### src/rtl/mac_lane_acc_if.sv
// Stream bundle for mac_lane_acc: input beat channel (pixel/kernel lanes) and
// scaled window result channel. Both channels use valid/ready handshakes.
interface mac_lane_acc_if #(
    parameter int DATA_W = 16,
    parameter int LANES  = 4,
    parameter int OUT_W  = 32
);
    // A transfer happens on a rising edge where valid & ready are both high;
    // valid never waits for ready, and data is stable while valid & ~ready.
    logic                      in_valid;
    logic                      in_ready;
    logic [LANES*DATA_W-1:0]   pixel_in;
    logic [LANES*DATA_W-1:0]   kernel_in;
    logic                      out_valid;
    logic                      out_ready;
    logic signed [OUT_W-1:0]   mac_out;
    logic                      sat_flag;

    modport master (
        output in_valid, pixel_in, kernel_in, out_ready,
        input  in_ready, out_valid, mac_out, sat_flag
    );

    modport slave (
        input  in_valid, pixel_in, kernel_in, out_ready,
        output in_ready, out_valid, mac_out, sat_flag
    );
endinterface

### src/rtl/mac_lane_acc.sv
// Multi-lane pipelined signed MAC: per-lane products, lane sum, window
// accumulation over cfg_klen beats, then arithmetic shift and signed clamp.
module mac_lane_acc #(
    parameter int DATA_W = 16,
    parameter int LANES  = 4,
    parameter int KLEN_W = 8,
    parameter int ACC_W  = 40,
    parameter int OUT_W  = 32,
    parameter int SHIFT  = 0
) (
    input  logic              clk,
    input  logic              rst,
    input  logic [KLEN_W-1:0] cfg_klen,
    mac_lane_acc_if.slave     bus,
    output logic              busy
);
    localparam int PROD_W = 2 * DATA_W;
    localparam int SUM_W  = PROD_W + $clog2(LANES);
    localparam logic signed [ACC_W-1:0] OUT_MAX =
        {{(ACC_W-OUT_W+1){1'b0}}, {(OUT_W-1){1'b1}}};
    localparam logic signed [ACC_W-1:0] OUT_MIN = ~OUT_MAX;

    logic                     stall;
    logic signed [PROD_W-1:0] prod_d [LANES];
    logic signed [PROD_W-1:0] prod_q [LANES];
    logic                     v1_q;
    logic signed [SUM_W-1:0]  sum_d, sum_q;
    logic                     v2_q;
    logic signed [ACC_W-1:0]  acc_d, acc_q;
    logic [KLEN_W-1:0]        cnt_d, cnt_q;
    logic [KLEN_W-1:0]        klen_d, klen_q;
    logic signed [ACC_W-1:0]  shifted;
    logic signed [OUT_W-1:0]  out_d, out_q;
    logic                     sat_d, sat_q;
    logic                     out_valid_q;
    logic                     beat, last, load;

    // The whole pipe freezes while a finished result waits for the consumer.
    assign stall        = out_valid_q & ~bus.out_ready;
    assign bus.in_ready = ~stall;

    always_comb begin
        for (int i = 0; i < LANES; i++) begin
            prod_d[i] = $signed(bus.pixel_in[i*DATA_W +: DATA_W]) *
                        $signed(bus.kernel_in[i*DATA_W +: DATA_W]);
        end
        sum_d = '0;
        for (int i = 0; i < LANES; i++) begin
            sum_d = sum_d + SUM_W'(prod_q[i]);
        end
    end

    always_comb begin
        beat   = v2_q & ~stall;
        klen_d = klen_q;
        if (cnt_q == '0) begin
            klen_d = (cfg_klen == '0) ? KLEN_W'(1) : cfg_klen;
            acc_d  = ACC_W'(sum_q);
        end else begin
            acc_d  = acc_q + ACC_W'(sum_q);
        end
        last  = (cnt_q == klen_d - KLEN_W'(1));
        load  = beat & last;
        cnt_d = last ? '0 : cnt_q + KLEN_W'(1);

        shifted = acc_d >>> SHIFT;
        sat_d   = 1'b1;
        if (shifted > OUT_MAX) begin
            out_d = OUT_MAX[OUT_W-1:0];
        end else if (shifted < OUT_MIN) begin
            out_d = OUT_MIN[OUT_W-1:0];
        end else begin
            out_d = shifted[OUT_W-1:0];
            sat_d = 1'b0;
        end
    end

    always_ff @(posedge clk or posedge rst) begin
        if (rst) begin
            v1_q <= 1'b0;
            v2_q <= 1'b0;
            for (int i = 0; i < LANES; i++) prod_q[i] <= '0;
            sum_q <= '0;
        end else if (!stall) begin
            v1_q <= bus.in_valid;
            for (int i = 0; i < LANES; i++) prod_q[i] <= prod_d[i];
            v2_q  <= v1_q;
            sum_q <= sum_d;
        end
    end

    always_ff @(posedge clk or posedge rst) begin
        if (rst) begin
            acc_q  <= '0;
            cnt_q  <= '0;
            klen_q <= '0;
        end else if (beat) begin
            acc_q  <= acc_d;
            cnt_q  <= cnt_d;
            klen_q <= klen_d;
        end
    end

    // A new result may land in the same cycle the previous one drains.
    always_ff @(posedge clk or posedge rst) begin
        if (rst) begin
            out_valid_q <= 1'b0;
            out_q       <= '0;
            sat_q       <= 1'b0;
        end else if (load) begin
            out_valid_q <= 1'b1;
            out_q       <= out_d;
            sat_q       <= sat_d;
        end else if (bus.out_ready) begin
            out_valid_q <= 1'b0;
        end
    end

    assign bus.out_valid = out_valid_q;
    assign bus.mac_out   = out_q;
    assign bus.sat_flag  = sat_q;
    assign busy          = v1_q | v2_q | (cnt_q != '0);
endmodule

### src/flat_wrapper.sv
// flat-port wrapper written by rule: the top's interface ports become plain ports
module mac_lane_acc_flat 
#(
    parameter int DATA_W = 16,
    parameter int LANES  = 4,
    parameter int KLEN_W = 8,
    parameter int ACC_W  = 40,
    parameter int OUT_W  = 32,
    parameter int SHIFT  = 0
)
  (clk, rst, cfg_klen, busy, bus_in_valid, bus_pixel_in, bus_kernel_in, bus_out_ready, bus_in_ready, bus_out_valid, bus_mac_out, bus_sat_flag);
  mac_lane_acc_if #(.DATA_W(DATA_W), .LANES(LANES), .OUT_W(OUT_W)) bus_i ();
  input  logic clk;
  input  logic rst;
  input  logic [KLEN_W-1:0] cfg_klen;
  output logic busy;
  input wire logic [$bits(bus_i.in_valid)-1:0] bus_in_valid;
  input wire logic [$bits(bus_i.pixel_in)-1:0] bus_pixel_in;
  input wire logic [$bits(bus_i.kernel_in)-1:0] bus_kernel_in;
  input wire logic [$bits(bus_i.out_ready)-1:0] bus_out_ready;
  output wire logic [$bits(bus_i.in_ready)-1:0] bus_in_ready;
  output wire logic [$bits(bus_i.out_valid)-1:0] bus_out_valid;
  output wire logic [$bits(bus_i.mac_out)-1:0] bus_mac_out;
  output wire logic [$bits(bus_i.sat_flag)-1:0] bus_sat_flag;
  assign bus_i.in_valid = bus_in_valid;
  assign bus_i.pixel_in = bus_pixel_in;
  assign bus_i.kernel_in = bus_kernel_in;
  assign bus_i.out_ready = bus_out_ready;
  assign bus_in_ready = bus_i.in_ready;
  assign bus_out_valid = bus_i.out_valid;
  assign bus_mac_out = bus_i.mac_out;
  assign bus_sat_flag = bus_i.sat_flag;
  mac_lane_acc #(.DATA_W(DATA_W), .LANES(LANES), .KLEN_W(KLEN_W), .ACC_W(ACC_W), .OUT_W(OUT_W), .SHIFT(SHIFT)) u_core (.clk(clk), .rst(rst), .cfg_klen(cfg_klen), .bus(bus_i), .busy(busy));
endmodule
### config.mk
export PLATFORM = ihp-sg13g2
export DESIGN_NAME = mac_lane_acc_flat
export DESIGN_NICKNAME = d
export VERILOG_FILES = /design/src/rtl/mac_lane_acc_if.sv /design/src/rtl/mac_lane_acc.sv /design/src/flat_wrapper.sv
export SDC_FILE = /design/constraint.sdc
export NUM_CORES = 2
export LEC_CHECK = 0
export BUFFER_PORTS_ARGS = -buffer_cell sg13g2_buf_4
export CAP_MARGIN = 25
export CELL_PAD_IN_SITES_DETAIL_PLACEMENT = 2
export CELL_PAD_IN_SITES_GLOBAL_PLACEMENT = 2
export CORE_MARGIN = 20
export CORE_UTILIZATION = 43
export CTS_CLUSTER_DIAMETER = 60
export DETAILED_ROUTE_END_ITERATION = 12
export HOLD_SLACK_MARGIN = 0.1
export PLACE_DENSITY = 0.95
export SYNTH_ARGS = -nofsm -noshare
export SYNTH_HDL_FRONTEND = slang
export SYNTH_SLANG_ARGS = --single-unit
### constraint.sdc
create_clock -name clk -period 11 [get_ports clk]
set_clock_uncertainty 0.1 [all_clocks]
set_input_delay 0.55 -clock clk [delete_from_list [all_inputs] [get_ports clk]]
set_output_delay 0.55 -clock clk [all_outputs]
set_load 0.005 [all_outputs]
Yosys cells after proc, flatten, opt, wreduce, memory -nomap -nowiden --
Index checks and enable logic that the tools add are counted.
Operators by class: $add $sub $neg 6, multipliers 4, order comparisons 2, eq/ne operators 1, mux-type cells 10, bitwise logic cells 7, reductions and logical operators 4
Operators by type and width (count):
- 16-bit by 16-bit multiplier with 32-bit output | 4
- 32-bit 2-to-1 mux | 2
- 40-bit by 34-bit adder with 40-bit output | 1
- 40-bit by 32-bit > comparator with 1-bit output, second input constant | 1
- 40-bit by 32-bit < comparator with 1-bit output, second input constant | 1
- 40-bit 2-to-1 mux | 1
- 33-bit by 32-bit adder with 34-bit output | 1
- 34-bit by 32-bit adder with 34-bit output | 1
- 32-bit by 32-bit adder with 33-bit output | 1
- 8-bit 2-to-1 mux | 3
- 8-bit logical NOT | 2
- 8-bit by 1-bit adder with 8-bit output, second input constant | 1
- 8-bit equality test | 1
- 8-bit nonzero test | 1
- 8-bit by 1-bit subtractor with 8-bit output, second input constant | 1
- 1-bit 2-to-1 mux | 4
- 1-bit bitwise AND | 3
- 1-bit inverter | 2
- 1-bit bitwise OR | 2
- 2-bit nonzero test | 1
Word-level totals: bits in registers 254, bits of input ports 140, output and inout bits 36

Logic depth before layout (Yosys ltp) --
word-level depth 7, mapped depth 47, mapped depth without buffers 31

Least setup slack after synthesis --
Ideal clock, no wire load.
path type in2reg, from input port bus_kernel_in[53], to register u_core.prod_q[30] in the netlist's numbering, library setup time 123 ps, data arrival time 4555 ps, path slack 6222 ps, stages 38, cell sequence buf_2 > buf_8 > buf_4 > nand2_1 > xnor2_1 > xnor2_1 > xor2_1 > xnor2_1 > buf_2 > mux2_1 > buf_1 > and4_1 > nor4_1 > xor2_1 > or2_1 > a221oi_1 > a22oi_1 > or4_1 > [... 2 more ...] > a221oi_1 > o21ai_1 > buf_2 > a21oi_1 > nor2_2 > a21oi_2 > nand2b_1 > buf_4 > nand3_1 > nand3_1 > a21oi_1 > nor2_2 > a221oi_1 > a221oi_1 > nor4_1 > o21ai_1 > xnor2_1 > a21oi_1
On the way: cells in the longest elaborated chain, start to end 1
Ends and longest elaborated chain:
- start, declared | RTL line flat_wrapper.sv:19 | input wire logic [$bits(bus_i.kernel_in)-1:0] bus_kernel_in;
- 16-bit by 16-bit multiplier with 32-bit output | RTL line mac_lane_acc.sv:44 | prod_d[i] = $signed(bus.pixel_in[i*DATA_W +: DATA_W]) *
- end, declared | RTL line mac_lane_acc.sv:25 | logic signed [PROD_W-1:0] prod_q [LANES];
Every way passes these cells. A chain may end at the register's enable or synchronous reset.

Worst setup path in the final report --
from input port bus_kernel_in[38], to register u_core.prod_q[62] in the netlist's numbering
The elaborated chain is that of the path after synthesis.

==> impl_metrics.ini <==
[timing]
worstMarginPinSlew_ps = 1040
grt_setup_unrepaired = false
layout_min_cycle_time_ps = 6910
setup_tns_ps = 0
setup_viol = 0
finalMaxSlewViolations = 0
drv_fanout = 0
period_share = 0.629
fmax_ghz = 0.145
final-hold-violation-count = 0
relSlewSlack = 0.585
whs_ps = 190

[yosys]
ys_ff_latch = 254
synthFlopType = dfrbpq_1
synthTopCellsByArea = xnor2_1, nand2_1, dfrbpq_1
ys_seq_area_frac = 0.102
synth_cell_types = 38
syn_inst = 11300
synth_top_area_frac = 0.223
yosysTopAreaCell = xnor2_1
syn_area_mm2 = 0.122
syn-mean-instance-area_um2 = 10.8
post-synth-top-count-cell = nand2_1
ys_warn_count = 1
synth_nets = 11500
synthTopCellsByCount = nand2_1, xnor2_1, o21ai_1

[global_route]
grt_pass1_vias = 77500
grt_start_max_net_pins = 9
grt.overflow.total = 0
grt_pass1_wl_um = 614000
grtUsageTotal = 0.155
antenna_found_initial = 0

[critical_path]
critPathKind = input pin to flip-flop
cp-start-kind = input pin
cp_slowest_cell = a221oi_1
cp-end-kind = flip-flop
worstPathRequired_ps = 11050
critPathMaxFanout = 8
slowest_delay_ps = 530
critPathMostFrequentCell = o21ai_1
critical_path_arrival_ps = 6970

[cts]
cts_made_buffers = 53
cts_sinks = 254
htreeDepth = 3
root_buffer = buf_16
path_clk_slew_ps = 20
postCtsSetupBuffers = 0
cts_tree = done
clock_latency_ps = 300
clockBufferDepth = 3
postCtsHoldBufs = 0
cts_resized = 0

[floorplanning]
die_h_um = 574
start_util = 0.434
dieArea_mm2 = 0.329
rows = 140
core_area_mm2 = 0.282
die_w_um = 574
ios = 176
taps = 0

[flow_run]
maxCapViolations = 0

[route]
wl_per_cell_um = 37.8
vias_per_cell = 7.35
metal4_length_um = 46600
antenna_left = 0
drt_iter0_drc = 6773
routed-wl-metal3_um = 143000
num_vias = 80200
drt-total-wl_um = 412000
metal2_length_um = 222000
drcViolationCount = 0
first_pass_iters = 5

[layout]
nets = 11000
antenna_cells = 0
drive_gt1_frac = 0.0273
fin_util = 0.428
synthToLayoutAreaGrowth_pct = -1.41

[place]
dp_hpwl_um = 308000
io_buffer_count = 175
gp_congestion = 0.485

[hold_path]
hold_class = flip-flop to flip-flop

[outcome]
outcome = finished clean
## area by class of cell
cell class | count | area, um2
fill | 20500 | 161000
multi-input combinational | 9445 | 96300
sequential | 254 | 12400
timing repair buffer | 764 | 6810
clock buffer | 71 | 3130
inverter | 351 | 1910
clock inverter | 15 | 102
## worst max-delay path, delay by kind of cell
kind                      cells  cell delay, ps
AOI/OAI and AO/OA            14            2470
xor gates and xnor gates      9            1930
buffers and inverters         3             520
and+or+nand+nor               8            1520
## per-stage QoR
stage               instance area, um2  worst slack [ps]  instances
finish                          121000              4090      10900
floorplan                       122000              5850      11300
detailed placement              118000              4640      10800
global route                    121000              3760      10900
global placement                118000              5030      10800
CTS                             121000              4390      10900
## registers in the layout, summed over array words and instances (netlist names)
register / flops
u_core.prod_q: 128
u_core.sum_q: 34
u_core.bus.out_valid: 1
u_core.acc_q: 40
u_core.v2_q: 1
u_core.cnt_q: 8
u_core.klen_q: 8
u_core.bus.mac_out: 32
u_core.bus.sat_flag: 1
u_core.v1_q: 1
## placed cells by master, fill, tap and decap left out, types with 2 or more instances in the layout
master / Yosys / routed
or2_1: 311 / 311
and4_1: 8 / 8
a21oi_2: 22 / 22
inv_1: 350 / 358
nor3_1: 121 / 121
nand3_1: 164 / 164
inv_4: 0 / 2
nand2_2: 7 / 7
buf_4: 133 / 175
o21ai_1: 1240 / 1240
nand2b_1: 252 / 252
a21oi_1: 752 / 752
nor4_1: 28 / 28
nand4_1: 73 / 73
nand2_1: 1940 / 1940
a21o_1: 185 / 185
and2_1: 342 / 342
or3_1: 29 / 29
or4_1: 8 / 8
a22oi_1: 148 / 148
buf_8: 64 / 4
nor2_2: 6 / 6
a221oi_1: 91 / 91
and3_2: 6 / 6
inv_2: 1 / 6
xnor2_1: 1881 / 1881
nor2b_1: 193 / 193
buf_16: 2 / 67
mux2_1: 61 / 61
xor2_1: 544 / 544
and3_1: 35 / 35
buf_1: 918 / 589
nand3b_1: 19 / 19
nor2_1: 976 / 976
dfrbpq_1: 254 / 254
## path summary, 6_finish.rpt
| path | start | to | slack, ps | cells past startpoint |
|---|---|---|---|---|
| max in group asynchronous | rst | u_core.prod_q[104]$_DFFE_PP0N_ | 8130 | 10 |
| hold / removal | u_core.bus.mac_out[10]$_DFFE_PP0P_ | u_core.bus.mac_out[10]$_DFFE_PP0P_ | 190 | 2 |
| setup / recovery | bus_kernel_in[38] | u_core.prod_q[62]$_DFFE_PP0N_ | 4090 | 34 |
| hold reg to reg | u_core.bus.mac_out[10]$_DFFE_PP0P_ | u_core.bus.mac_out[10]$_DFFE_PP0P_ | 190 | 2 |
| min in group asynchronous | rst | u_core.bus.mac_out[8]$_DFFE_PP0P_ | 520 | 2 |
| setup reg to reg | u_core.sum_q[0]$_DFFE_PP0N_ | u_core.bus.mac_out[8]$_DFFE_PP0P_ | 4780 | 34 |
## kinds of logic after synthesis
group / count (synthesis) / synth area share
buffers and inverters: 1642 / 0.112
flip-flops: 254 / 0.102
multiplexers: 61 / 0.00904
XOR/XNOR: 2425 / 0.287
AND/OR/NAND/NOR: 4521 / 0.297
AO/OA/AOI/OAI: 2438 / 0.193
## layer usage
metal / vias up / part of all wire / track usage
Metal1: 35400 / - / -
Metal2: 39600 / 0.54 / 0.431
Metal5: - / 0.00055 / 0
Metal4: 29 / 0.11 / 0.0282
Metal3: 5131 / 0.35 / 0.187
Power is left out: the tool's default activity adds up to more than one toggle a clock period on the data nets, which glitch-free logic cannot reach.
